<file path="config.mk">
export PLATFORM = ihp-sg13g2
export DESIGN_NAME = iterative_alu_flat
export DESIGN_NICKNAME = d
export VERILOG_FILES = /design/src/rtl/iterative_alu_if.sv /design/src/rtl/iterative_alu.sv /design/src/flat_wrapper.sv
export SDC_FILE = /design/constraint.sdc
export NUM_CORES = 1
export LEC_CHECK = 0
export BUFFER_PORTS_ARGS = -buffer_cell sg13g2_buf_4
export CAP_MARGIN = 20
export CORE_ASPECT_RATIO = 0.9
export CORE_MARGIN = 20
export CORE_UTILIZATION = 40
export CTS_CLUSTER_DIAMETER = 200
export DETAILED_ROUTE_END_ITERATION = 12
export PLACE_DENSITY_LB_ADDON = 0.1
export SLEW_MARGIN = 5
export SYNTH_ARGS = -nofsm -noshare
export SYNTH_HDL_FRONTEND = slang
export SYNTH_SLANG_ARGS = --single-unit
</file>
<file path="constraint.sdc">
create_clock -name Clock -period 6.23 [get_ports Clock]
set_input_delay 0.9345 -clock Clock [delete_from_list [all_inputs] [get_ports Clock]]
set_output_delay 0.9345 -clock Clock [all_outputs]
set_load 0.005 [all_outputs]
</file>
<file path="src/rtl/iterative_alu_if.sv">
// Request/response bundle between the control unit and iterative_alu.
// Start/Done handshake: Start is a one-shot request taken only while Busy is low
// (IDLE or FIN); Done strobes for one cycle when results and flags are valid.
interface iterative_alu_if #(
    parameter int WIDTH = 32
);
    logic             Start;
    logic [4:0]       Op;
    logic [WIDTH-1:0] A;
    logic [WIDTH-1:0] B;
    logic             WF;
    logic             Busy;
    logic             Done;
    logic [WIDTH-1:0] ALUOut;
    logic [WIDTH-1:0] ALUOutHi;
    logic [3:0]       FlagsOut;
    logic             DivByZero;
    logic [1:0]       dbg_state;

    modport master (
        output Start, Op, A, B, WF,
        input  Busy, Done, ALUOut, ALUOutHi, FlagsOut, DivByZero, dbg_state
    );

    modport slave (
        input  Start, Op, A, B, WF,
        output Busy, Done, ALUOut, ALUOutHi, FlagsOut, DivByZero, dbg_state
    );
endinterface

</file>
<file path="src/rtl/iterative_alu.sv">
// Parametrised ALU: single-cycle arithmetic/logic/shift ops plus iterative
// shift-add multiply and restoring divide, one bit per cycle.
module iterative_alu #(
    parameter int WIDTH = 32,
    parameter int CNT_W = $clog2(WIDTH) + 1
) (
    input logic            Clock,
    input logic            Reset,
    iterative_alu_if.slave bus
);
    localparam logic [4:0] OP_PASS_A = 5'h00, OP_PASS_B = 5'h01, OP_NOT_A = 5'h02;
    localparam logic [4:0] OP_NOT_B  = 5'h03, OP_ADD    = 5'h04, OP_ADDC  = 5'h05;
    localparam logic [4:0] OP_SUB    = 5'h06, OP_AND    = 5'h07, OP_OR    = 5'h08;
    localparam logic [4:0] OP_XOR    = 5'h09, OP_NAND   = 5'h0A, OP_LSL   = 5'h0B;
    localparam logic [4:0] OP_LSR    = 5'h0C, OP_ASR    = 5'h0D, OP_ROL   = 5'h0E;
    localparam logic [4:0] OP_ROR    = 5'h0F, OP_MULU   = 5'h10, OP_DIVU  = 5'h11;
    localparam logic [CNT_W-1:0] LAST_STEP = CNT_W'(WIDTH - 1);

    typedef enum logic [1:0] {S_IDLE = 2'd0, S_RUN = 2'd1, S_FIN = 2'd2} state_t;

    state_t           state, state_n;
    logic [CNT_W-1:0] cnt;
    logic [4:0]       op_q;
    logic             wf_q;
    logic [WIDTH-1:0] a_q, b_q, work_hi, work_lo;
    logic [WIDTH-1:0] res_lo, res_hi;
    logic [3:0]       flags;
    logic             dbz;

    logic accept, multi;
    assign accept = bus.Start && (state != S_RUN);
    assign multi  = (bus.Op == OP_MULU) || ((bus.Op == OP_DIVU) && (bus.B != '0));

    always_comb begin
        state_n = state;
        case (state)
            S_IDLE:  if (bus.Start) state_n = multi ? S_RUN : S_FIN;
            S_FIN:   state_n = bus.Start ? (multi ? S_RUN : S_FIN) : S_IDLE;
            S_RUN:   if (cnt == LAST_STEP) state_n = S_FIN;
            default: state_n = S_IDLE;
        endcase
    end

    // Single-cycle results are computed straight from the bus and committed on the accept edge.
    logic [WIDTH:0]   sum;
    logic [WIDTH-1:0] diff, sc_lo, sc_hi;
    logic             sc_c, sc_o, sc_legal, sc_dbz;
    logic [3:0]       sc_flags;

    always_comb begin
        sum      = {1'b0, bus.A} + {1'b0, bus.B} + {{WIDTH{1'b0}}, (bus.Op == OP_ADDC) & flags[2]};
        diff     = bus.A - bus.B;
        sc_lo    = '0;
        sc_hi    = '0;
        sc_c     = flags[2];
        sc_o     = flags[0];
        sc_legal = 1'b1;
        sc_dbz   = 1'b0;
        case (bus.Op)
            OP_PASS_A: sc_lo = bus.A;
            OP_PASS_B: sc_lo = bus.B;
            OP_NOT_A:  sc_lo = ~bus.A;
            OP_NOT_B:  sc_lo = ~bus.B;
            OP_ADD, OP_ADDC: begin
                sc_lo = sum[WIDTH-1:0];
                sc_c  = sum[WIDTH];
                sc_o  = (bus.A[WIDTH-1] == bus.B[WIDTH-1]) && (sum[WIDTH-1] != bus.A[WIDTH-1]);
            end
            OP_SUB: begin
                sc_lo = diff;
                sc_c  = (bus.A >= bus.B);
                sc_o  = (bus.A[WIDTH-1] != bus.B[WIDTH-1]) && (diff[WIDTH-1] != bus.A[WIDTH-1]);
            end
            OP_AND:  sc_lo = bus.A & bus.B;
            OP_OR:   sc_lo = bus.A | bus.B;
            OP_XOR:  sc_lo = bus.A ^ bus.B;
            OP_NAND: sc_lo = ~(bus.A & bus.B);
            OP_LSL: begin sc_lo = {bus.A[WIDTH-2:0], 1'b0};             sc_c = bus.A[WIDTH-1]; end
            OP_LSR: begin sc_lo = {1'b0, bus.A[WIDTH-1:1]};             sc_c = bus.A[0];       end
            OP_ASR: begin sc_lo = {bus.A[WIDTH-1], bus.A[WIDTH-1:1]};   sc_c = bus.A[0];       end
            OP_ROL: begin sc_lo = {bus.A[WIDTH-2:0], flags[2]};         sc_c = bus.A[WIDTH-1]; end
            OP_ROR: begin sc_lo = {flags[2], bus.A[WIDTH-1:1]};         sc_c = bus.A[0];       end
            OP_DIVU: begin
                sc_lo  = '1;
                sc_hi  = bus.A;
                sc_dbz = 1'b1;
                sc_o   = 1'b1;
            end
            default: sc_legal = 1'b0;
        endcase
        sc_flags = (bus.WF && sc_legal) ? {sc_lo == '0, sc_c, sc_lo[WIDTH-1], sc_o} : flags;
    end

    // One iteration: multiply shifts the partial product right, divide shifts the remainder left.
    logic [WIDTH:0]   mul_sum, div_sh;
    logic [WIDTH-1:0] div_rem, step_hi, step_lo;
    logic             div_ge, is_mul, hi_nz;
    logic [3:0]       fin_flags;
    assign is_mul = (op_q == OP_MULU);

    always_comb begin
        mul_sum = {1'b0, work_hi} + (work_lo[0] ? {1'b0, a_q} : '0);
        div_sh  = {work_hi, work_lo[WIDTH-1]};
        div_ge  = (div_sh >= {1'b0, b_q});
        div_rem = div_sh[WIDTH-1:0] - b_q;
        if (is_mul) begin
            step_hi = mul_sum[WIDTH:1];
            step_lo = {mul_sum[0], work_lo[WIDTH-1:1]};
        end else begin
            step_hi = div_ge ? div_rem : div_sh[WIDTH-1:0];
            step_lo = {work_lo[WIDTH-2:0], div_ge};
        end
        hi_nz     = (step_hi != '0);
        fin_flags = flags;
        if (wf_q) begin
            fin_flags = {(step_lo == '0) && !(is_mul && hi_nz), is_mul ? hi_nz : flags[2],
                         step_lo[WIDTH-1], is_mul && hi_nz};
        end
    end

    always_ff @(posedge Clock) begin
        if (Reset) begin
            state   <= S_IDLE;
            cnt     <= '0;
            op_q    <= '0;
            wf_q    <= 1'b0;
            a_q     <= '0;
            b_q     <= '0;
            work_hi <= '0;
            work_lo <= '0;
            res_lo  <= '0;
            res_hi  <= '0;
            flags   <= '0;
            dbz     <= 1'b0;
        end else begin
            state <= state_n;
            if (accept) begin
                op_q    <= bus.Op;
                wf_q    <= bus.WF;
                a_q     <= bus.A;
                b_q     <= bus.B;
                cnt     <= '0;
                work_hi <= '0;
                work_lo <= (bus.Op == OP_MULU) ? bus.B : bus.A;
                dbz     <= sc_dbz && !multi;
                if (!multi) begin
                    res_lo <= sc_lo;
                    res_hi <= sc_hi;
                    flags  <= sc_flags;
                end
            end else if (state == S_RUN) begin
                cnt     <= cnt + 1'b1;
                work_hi <= step_hi;
                work_lo <= step_lo;
                if (cnt == LAST_STEP) begin
                    res_lo <= step_lo;
                    res_hi <= step_hi;
                    flags  <= fin_flags;
                end
            end
        end
    end

    assign bus.Busy      = (state == S_RUN);
    assign bus.Done      = (state == S_FIN);
    assign bus.ALUOut    = res_lo;
    assign bus.ALUOutHi  = res_hi;
    assign bus.FlagsOut  = flags;
    assign bus.DivByZero = dbz;
    assign bus.dbg_state = state;
endmodule
</file>
<file path="src/flat_wrapper.sv">
// flat-port wrapper written by rule: the top's interface ports become plain ports
module iterative_alu_flat 
#(
    parameter int WIDTH = 32,
    parameter int CNT_W = $clog2(WIDTH) + 1
)
  (Clock, Reset, bus_Start, bus_Op, bus_A, bus_B, bus_WF, bus_Busy, bus_Done, bus_ALUOut, bus_ALUOutHi, bus_FlagsOut, bus_DivByZero, bus_dbg_state);
  iterative_alu_if #(.WIDTH(WIDTH)) bus_i ();
  input logic Clock;
  input logic Reset;
  input wire logic [$bits(bus_i.Start)-1:0] bus_Start;
  input wire logic [$bits(bus_i.Op)-1:0] bus_Op;
  input wire logic [$bits(bus_i.A)-1:0] bus_A;
  input wire logic [$bits(bus_i.B)-1:0] bus_B;
  input wire logic [$bits(bus_i.WF)-1:0] bus_WF;
  output wire logic [$bits(bus_i.Busy)-1:0] bus_Busy;
  output wire logic [$bits(bus_i.Done)-1:0] bus_Done;
  output wire logic [$bits(bus_i.ALUOut)-1:0] bus_ALUOut;
  output wire logic [$bits(bus_i.ALUOutHi)-1:0] bus_ALUOutHi;
  output wire logic [$bits(bus_i.FlagsOut)-1:0] bus_FlagsOut;
  output wire logic [$bits(bus_i.DivByZero)-1:0] bus_DivByZero;
  output wire logic [$bits(bus_i.dbg_state)-1:0] bus_dbg_state;
  assign bus_i.Start = bus_Start;
  assign bus_i.Op = bus_Op;
  assign bus_i.A = bus_A;
  assign bus_i.B = bus_B;
  assign bus_i.WF = bus_WF;
  assign bus_Busy = bus_i.Busy;
  assign bus_Done = bus_i.Done;
  assign bus_ALUOut = bus_i.ALUOut;
  assign bus_ALUOutHi = bus_i.ALUOutHi;
  assign bus_FlagsOut = bus_i.FlagsOut;
  assign bus_DivByZero = bus_i.DivByZero;
  assign bus_dbg_state = bus_i.dbg_state;
  iterative_alu #(.WIDTH(WIDTH), .CNT_W(CNT_W)) u_core (.Clock(Clock), .Reset(Reset), .bus(bus_i));
endmodule
</file>
==> metrics.yaml, run 1 <==
status: "completed"
synth.yosys.warnings: 1
row_count: 81
max_freq_ghz: 0.236
hpwl_mm: 112
ant_nets: 0
hold_viol: 0
post-route-min-period_ns: 4.23
maxCapViolCount: 0
rsz0062_at_grt: "false"
cp-start-kind: "input pin"
num_io_pins: 146
overflow: 0
crit_required_ns: 6.38
skew_ns: 0.0126
core_um2: 105000
cts_made_buffers: 32
post-cts-setup-buffer-count: 0
r2r_setup_slack_ns: 2.44
holdWs_ns: 0.296
cts_buffer_depth: 3
setup_viol: 0
synth_seq_cells: 211
cp-end-kind: "flip-flop"
clock-sinks: 211
power_density_nw_per_um2: 86.9
antenna_found_initial: 0
hold_depth: 2
die_h_um: 350
finalCritPeriodShare: 0.679
post_drt_wl_per_cell_um: 34.8
worstHoldPathType: "flip-flop to flip-flop"
peakVddDrop_mv: 3.00
drive_gt1_frac: 0.0551
netlist_instances: 3639
grt_max_degree: 9
use_metal4: 0.00710
slew_violations: 0
fanout_violations: 0
clkLatencyLatePin_ns: 0.27
cp_max_fo: 8
slew_headroom: 0.715
grt_usage: 0.127
vias: 26900
drtPass1Iterations: 8
grt-busiest-layer: "Metal2"
die_area_um2: 135000
grt_util_metal2: 0.310
cts_root_buf: "buf_16"
routed_wl_mm: 136
netlist-cell-type-count: 41
cts-resized-gates: 0
setup_tns_ns: 0
initial_core_util: 0.406
syn_area_per_cell_um2: 11.8
remaining_drc_errors: 0
crit_type: "input pin to flip-flop"
drt_iter0_markers: 2067
h-tree-depth: 2
synth_seq_area_share: 0.242
diodes: 0
grt_pass1_vias: 25500
gp_congestion: 0.543
worst_pin_slew_ns: 0.714
nets: 3973
grt_util_metal3: 0.203
syn2layout_area_growth_pct: 7.60
critPathArrivalTime_ns: 4.38
grt_pass1_wl_mm: 197
viasPerCell: 6.88
r2r_cells: 18
cts_hold_buf: 0
mappedNetlistArea_um2: 42800
cts.clk_slew.worst_paths_ns: 0.03
io_buffers: 145
n_tap_cell: 0
dieWidth_um: 385
p_leak_nw: 3850
cts_tree: "built"
cells in the final DEF (no fill, tap or decap), types with 70 or more instances in the layout:
master,netlist,final
buf_1,309,358
a21oi_1,374,374
xor2_1,76,76
nor3_1,133,133
a22oi_1,82,82
nand2b_1,86,86
nand3_1,137,137
nor2b_1,70,70
inv_1,110,110
xnor2_1,109,109
o21ai_1,304,304
buf_4,37,145
nor2_1,404,404
a221oi_1,123,123
nand2_1,504,504
dfrbpq_1,211,211
tiehi,1,211
critical path, stage by stage:
cell      delay [ns]
buf_4           0.07
buf_1           0.17
nor2b_1         0.41
nor3_1          0.29
buf_1           0.20
buf_1           0.21
buf_1           0.22
buf_1           0.21
a22oi_1         0.12
and4_1          0.18
o21ai_1         0.06
a221oi_1        0.21
nand2_1         0.10
nor4_1          0.20
nand4_1         0.20
nor4_1          0.22
nand3b_1        0.16
o21ai_1         0.12
a21o_1          0.09
metal layers:
metal	part of all wire	up-vias	wire (µm)
Metal3	0.44	1348	60100
Metal1	-	12800	-
Metal5	0.0014	-	194
Metal2	0.48	12600	65000
Metal4	0.076	32	10200
cell usage after synthesis:
master / n / area [µm²]
nand3b_1: 13 / 165
or2_1: 57 / 517
buf_8: 29 / 684
nor3_2: 4 / 65.3
a22oi_1: 82 / 890
a21oi_2: 8 / 116
xnor2_1: 109 / 1580
nand4_1: 55 / 599
a21o_2: 2 / 29.0
a21oi_1: 374 / 3390
buf_2: 110 / 998
nand2b_2: 4 / 58.1
a21o_1: 52 / 660
tiehi: 1 / 7.26
nand2_2: 3 / 32.7
mux2_1: 63 / 1140
buf_16: 1 / 45.4
nor2b_2: 1 / 12.7
dfrbpq_1: 211 / 10300
nor2_1: 404 / 2930
xor2_1: 76 / 1100
nand3_1: 137 / 1240
nor4_1: 37 / 403
and2_1: 63 / 572
a221oi_1: 123 / 1790
o21ai_1: 304 / 2760
mux2_2: 1 / 20.0
and4_1: 11 / 160
nor4_2: 8 / 174
inv_1: 110 / 599
buf_1: 309 / 2240
nand2b_1: 86 / 780
inv_4: 1 / 10.9
nand2_1: 504 / 3660
buf_4: 37 / 537
and3_1: 12 / 152
or4_1: 14 / 203
nor3_1: 133 / 1210
or3_1: 17 / 216
nor2_2: 3 / 32.7
nor2b_1: 70 / 635
power breakdown:
part / internal [mW] / switching, mW
clock: 0.783 / 0.435
sequential: 1.92 / 0.0471
combinational: 0.291 / 0.522
registers in the layout, summed over array words and instances, names as in the netlist:
signal	count
u_core.a_q	32
u_core.b_q	32
u_core.bus.ALUOutHi	32
u_core.bus.ALUOut	32
u_core.work_hi	32
u_core.work_lo	32
u_core.cnt	6
u_core.op_q	5
u_core.bus.FlagsOut	4
u_core.bus.dbg_state	2
u_core.bus.DivByZero	1
u_core.wf_q	1
worst paths after layout:
check / start / endpoint
worst min-delay path: u_core.bus.ALUOut[2]$_SDFFE_PP0P_ / u_core.bus.ALUOut[2]$_SDFFE_PP0P_
worst min register to register: u_core.bus.ALUOut[2]$_SDFFE_PP0P_ / u_core.bus.ALUOut[2]$_SDFFE_PP0P_
worst max-delay path: bus_Op[1] / u_core.bus.FlagsOut[3]$_SDFFE_PP0P_
worst max register to register: u_core.b_q[0]$_SDFFE_PP0P_ / u_core.bus.FlagsOut[3]$_SDFFE_PP0P_
cell families after synthesis:
group,synth area share
other,0.000170
xor gates and xnor gates,0.0628
AOI/OAI and AO/OA,0.225
DFF,0.242
buffers and inverters,0.120
and+or+nand+nor,0.323
muxes,0.0272
stage by stage:
step	total power, mW	setup WS [ns]	cells	area (µm²)	util
3_5_place_dp	2.78	1.88	3866	44500	0.422
6_report	4.00	2.00	3901	46000	0.437
5_1_grt	4.15	1.87	3901	46000	0.437
4_1_cts	4.00	2.19	3901	46000	0.437
3_3_place_gp	2.77	1.90	3866	44500	0.422
2_1_floorplan	2.52	2.99	3849	44300	-
cell type report:
type	count	area [µm²]
clock inverter	1	7.26
inverter	111	610
tie	211	1530
fill	6946	59400
clock buffer	34	1520
sequential	211	10300
timing repair buffer	503	4700
multi-input combinational	2830	27300
Power figures use the tool's default switching activity.
==> run 2: changes to the inputs <==
- ABC_AREA: not set -> 1
- clock period: 6.23 -> 3.56 ns (I/O delays scaled with it)
==> metrics.yaml, run 2 <==
synth_compound_area_frac: 0.228
dieWidth_um: 361
muxShareOfSynthArea: 0
postPlaceCellArea_um2: 41300
status: "completed"
antenna_found_initial: 0
cts_tree: "built"
ant_nets: 0
synth_most_common_cell: "nand2_1"
design_area_um2: 43700
worstHoldPathType: "flip-flop to flip-flop"
synthFlopType: "dfrbpq_1"
cp-end-kind: "flip-flop"
cts_buffer_depth: 3
route.metal3.wl_mm: 56.4
crit_type: "input pin to flip-flop"
cp_max_fo: 3
critPathArrivalTime_ns: 3.65
hpwl_mm: 97.6
h-tree-depth: 2
max_freq_ghz: 0.286
worst_pin_slew_ns: 0.564
clkLatencyLatePin_ns: 0.28
slew_violations: 0
remaining_drc_errors: 0
cpMaxStageDelayCell: "o21ai_1"
fanout_violations: 0
grt_usage: 0.126
grt_util_metal2: 0.285
slew_headroom: 0.775
yosys.area_share.xor_xnor: 0.0168
mostFrequentLayoutCell: "buf_1"
power_density_nw_per_um2: 160
rsz0062_at_grt: "true"
post_drt_wl_per_cell_um: 30.0
nets: 4018
overflow: 0
synth_comb_area_leader: "simple AND/OR/NAND/NOR gates"
clock-sinks: 211
finalCritPeriodShare: 0.983
viasPerCell: 6.15
netlist_instances: 3271
cp_common_cell: "buf_1"
vias: 24300
p_leak_nw: 3110
grt_max_degree: 9
hold_viol: 0
wl_metal2_mm: 53.8
post-route-min-period_ns: 3.50
die_h_um: 329
num_io_pins: 146
synthSimpleGateAreaFrac: 0.345
cts_hold_buf: 0
synth_seq_cells: 211
setup_viol: 0
initial_core_util: 0.408
drive_gt1_frac: 0.121
yosys.area.top_type: "dfrbpq_1"
wl_metal4_mm: 7.37
peakVddDrop_mv: 4.00
finalPower_mw: 7.00
io_buffers: 145
core_um2: 90900
critPathMaxStageDelay_ns: 0.19
syn2layout_area_growth_pct: 17.8
netlist-cell-type-count: 40
cts_made_buffers: 32
crit_required_ns: 3.71
die_area_um2: 119000
most-common-layout-cells: "498 x buf_1, 423 x nor2_1, 421 x nand2_1, 413 x a21oi_1, 372 x o21ai_1"
use_metal4: 0.00529
skew_ns: 0.0190
synth.yosys.warnings: 1
row_count: 75
routed_wl_mm: 118
diodes: 0
netlist_top_cells_count: "444 x nand2_1, 426 x nor2_1, 419 x a21oi_1"
grt_pass1_wl_mm: 172
mappedNetlistArea_um2: 37100
gp_congestion: 0.571
grt_util_metal3: 0.219
drtPass1Iterations: 5
synth_seq_area_share: 0.279
maxCapViolCount: 0
drt_iter0_markers: 1757
cts.clk_slew.worst_paths_ns: 0.03
yosys.area.top_type_share: 0.279
syn_area_per_cell_um2: 11.3
grt_pass1_vias: 23500
grt-busiest-layer: "Metal2"
cp-start-kind: "input pin"
synthTopCellsByArea: "dfrbpq_1 28%, a21oi_1 10%, o21ai_1 9.1%, nand2_1 8.7%, nor2_1 8.3%"
cts_root_buf: "buf_16"
n_tap_cell: 0
## run 2: changes by cell type in the layout (fill, tap and decap cells not counted), moves of 63 or more
| cell | previous run | this run |
|---|---|---|
| xor2_1 | 76 | 8 |
| xnor2_1 | 109 | 35 |
| nand2_1 | 504 | 421 |
| o21ai_1 | 304 | 372 |
| mux2_1 | 63 | 0 |
| inv_1 | 110 | 342 |
| nand2_2 | 3 | 159 |
| nor3_1 | 133 | 69 |
| a221oi_1 | 123 | 38 |
| buf_1 | 358 | 498 |
## run 2: timing repair
action,4_1_cts,5_1_grt
resized for setup,3,56
setup endpoints to repair,3,10
pin swaps,1,41
cloned,0,0
setup buffers,3,86
## run 2: path summary, 6_finish.rpt
check	from	to	slack [ns]	cells past startpoint
worst max-delay path	bus_Op[3]	u_core.bus.ALUOut[12]$_SDFFE_PP0P_	0.06	42
worst max register to register	u_core.work_lo[31]$_SDFFE_PP0P_	u_core.bus.FlagsOut[0]$_SDFFE_PP0P_	0.19	39
worst min-delay path	u_core.a_q[25]$_SDFFE_PP0P_	u_core.a_q[25]$_SDFFE_PP0P_	0.31	2
worst min register to register	u_core.a_q[25]$_SDFFE_PP0P_	u_core.a_q[25]$_SDFFE_PP0P_	0.31	2
## run 2: area by class of cell
type / count / area, µm²
inverter: 365 / 2110
timing repair buffer: 675 / 6100
fill: 5870 / 47200
multi-input combinational: 2449 / 22100
tie: 211 / 1530
clock buffer: 34 / 1540
sequential: 211 / 10300
## run 2: per-stage QoR
| step | worst slack, ns | util | TNS, ns | instances | hold slack (ns) |
|---|---|---|---|---|---|
| finish | 0.0613 | 0.481 | 0 | 3945 | 0.306 |
| global route | -0.154 | 0.481 | -0.497 | 3945 | 0.327 |
| CTS | 0.00404 | 0.471 | 0 | 3861 | 0.308 |
| detailed placement | -0.220 | 0.454 | -0.525 | 3824 | 0.300 |
| global placement | -0.295 | 0.454 | -0.352 | 3824 | 0.290 |
| floorplan | 0.461 | - | 0 | 3481 | 0.273 |
## run 2: cell families after synthesis
group           after synthesis
buf+inv                     610
simple gates               1515
flops                       211
other cells                   1
xor+xnor                     43
compound gates              891
## run 2: power breakdown
part | internal [mW] | total [mW] | switching (mW)
registers | 3.37 | 3.43 | 0.0574
clock network | 1.39 | 2.18 | 0.787
logic | 0.503 | 1.39 | 0.887
## run 2: routing by layer
| layer | vias to the layer above | share of wire |
|---|---|---|
| Metal2 | 11100 | 0.45 |
| Metal3 | 1081 | 0.48 |
| Metal1 | 12100 | - |
| Metal4 | 50 | 0.062 |
| Metal5 | - | 0.0060 |
## run 2: critical path, delay by kind of cell
family,cells,cell delay [ns]
buffers and inverters,22,1.53
AO/OA/AOI/OAI,3,0.32
AND/OR/NAND/NOR,17,1.26
==> run 3: changes to the inputs <==
- CORE_UTILIZATION: 40 -> 35
==> metrics.yaml, run 3 (synthesis results as in run 2) <==
initial_core_util: 0.354
setup_viol: 0
cts.clk_slew.worst_paths_ns: 0.03
drtPass1Iterations: 5
fanout_violations: 0
postPlaceCellArea_um2: 41700
skew_ns: 0.0160
n_tap_cell: 0
worst_pin_slew_ns: 0.571
grt_max_degree: 9
worstReg2RegStart: "u_core.work_lo[0]$_SDFFE_PP0P_"
cts_made_buffers: 32
finalPower_mw: 7.04
finalWorstSetupSlack_ns: 0.0743
peakVddDrop_mv: 9.91
r2r-end: "u_core.bus.FlagsOut[0]$_SDFFE_PP0P_"
overflow: 0
critPathMaxStageDelay_ns: 0.23
finalCritPeriodShare: 0.979
cp_max_fo: 6
die_area_um2: 134000
cp-end-kind: "flip-flop"
finalNonFillerCells: 4029
hp-start: "u_core.cnt[5]$_SDFFE_PP0P_"
holdWs_ns: 0.295
critPathArrivalTime_ns: 3.63
r2r_setup_slack_ns: 0.07
status: "completed"
h-tree-depth: 2
hold_end: "u_core.cnt[5]$_SDFFE_PP0P_"
cp_common_cell: "buf_1"
core_um2: 105000
die_h_um: 349
diodes: 0
num_io_pins: 146
io_buffers: 145
syn2layout_area_growth_pct: 20.1
ant_nets: 0
hpwl_mm: 99.3
slew_violations: 0
post-route-min-period_ns: 3.49
remaining_drc_errors: 0
n_fill_cell: 7025
routed_wl_mm: 121
grt_pass1_vias: 23800
drive_gt1_frac: 0.128
post_drt_wl_per_cell_um: 29.9
cts_buffer_depth: 3
clkLatencyLatePin_ns: 0.28
nets: 4102
cpMaxStageDelayCell: "dfrbpq_2"
most-common-layout-cells: "577 x buf_1, 414 x nor2_1, 411 x a21oi_1, 407 x nand2_1, 372 x o21ai_1"
cts_tree: "built"
grt_usage: 0.112
power_density_nw_per_um2: 158
crit_type: "flip-flop to flip-flop"
slew_headroom: 0.772
row_count: 81
worstHoldPathType: "flip-flop to flip-flop"
cts_hold_buf: 0
rsz0062_at_grt: "true"
dieWidth_um: 383
cts_root_buf: "buf_16"
viasPerCell: 6.05
hold_viol: 0
clock-sinks: 211
r2r_cells: 40
gp_congestion: 0.537
placed_cells: 3864
pre_cts_ws_ns: -0.182
max_freq_ghz: 0.287
antenna_found_initial: 0
hold_depth: 2
p_leak_nw: 3920
grt_pass1_wl_mm: 174
vias: 24400
drt_iter0_markers: 1555
mostFrequentLayoutCell: "buf_1"
maxCapViolCount: 0
design_area_um2: 44600
cp-start-kind: "flip-flop"
crit_required_ns: 3.70
## run 3: changes by cell type in the layout (fill, tap and decap cells not counted), moves of 2 or more
cell	change
nor3_1	-2
nor3_2	+2
buf_1	+79
a21oi_1	-2
a21oi_2	+2
inv_1	-2
buf_8	+10
nand2_1	-14
nor2_1	-9
buf_2	-3
nor2_2	+9
nand2_2	+14
## run 3: where the power goes
part,total [mW],internal [mW],switching (mW)
clock network,2.20,1.39,0.807
registers,3.43,3.37,0.0583
logic,1.41,0.521,0.886
total,7.04,5.28,1.75
## run 3: worst max-delay path by stage
stage | startpoint | end | slack, ns
3_3_place_gp | bus_Start | u_core.bus.FlagsOut[3]$_SDFFE_PP0P_ | -0.26
6_report | u_core.work_lo[0]$_SDFFE_PP0P_ | u_core.bus.FlagsOut[0]$_SDFFE_PP0P_ | 0.07
5_1_grt | u_core.work_lo[0]$_SDFFE_PP0P_ | u_core.bus.ALUOutHi[25]$_SDFFE_PP0P_ | -0.09
3_5_place_dp | bus_Op[3] | u_core.bus.FlagsOut[3]$_SDFFE_PP0P_ | -0.18
4_1_cts | u_core.work_hi[0]$_SDFFE_PP0P_ | u_core.bus.FlagsOut[3]$_SDFFE_PP0P_ | 0.006
2_1_floorplan | bus_Op[1] | u_core.bus.FlagsOut[3]$_SDFFE_PP0P_ | 0.46
## run 3: layout make-up
class	count	area, µm²	share of cell area
Multi-Input combinational cell	2449	22200	0.498
Timing Repair Buffer	759	6820	0.153
Clock buffer	34	1540	0.0346
Sequential cell	211	10300	0.232
Tie cell	211	1530	0.0344
Inverter	365	2110	0.0474
## run 3: worst max-delay path: cells and delay by family (launching register included)
family / cells / cell delay (ns)
DFF: 1 / 0.23
AOI/OAI and AO/OA: 3 / 0.26
and+or+nand+nor: 15 / 1.37
buffers and inverters: 22 / 1.49
## run 3: what timing repair did
item,4_1_cts,5_1_grt
endpoints found under the setup margin,3,9
setup buffers,29,107
gates resized for setup,3,86
pin swaps,1,56
## run 3: layer usage
layer,part of all wire,routed length [µm],vias up,track usage
Metal3,0.45,53600,929,0.184
Metal1,-,-,12200,-
Metal2,0.49,59500,11200,0.267
Metal4,0.059,7100,37,0.00676
Metal5,0.0025,307,-,0.000404
## run 3: through the flow
step | util | TNS [ns]
final | 0.425 | 0
after global routing | 0.425 | -0.294
after CTS | 0.414 | 0
after detailed placement | 0.397 | -0.666
after global placement | 0.397 | -0.595
after floorplan | - | 0
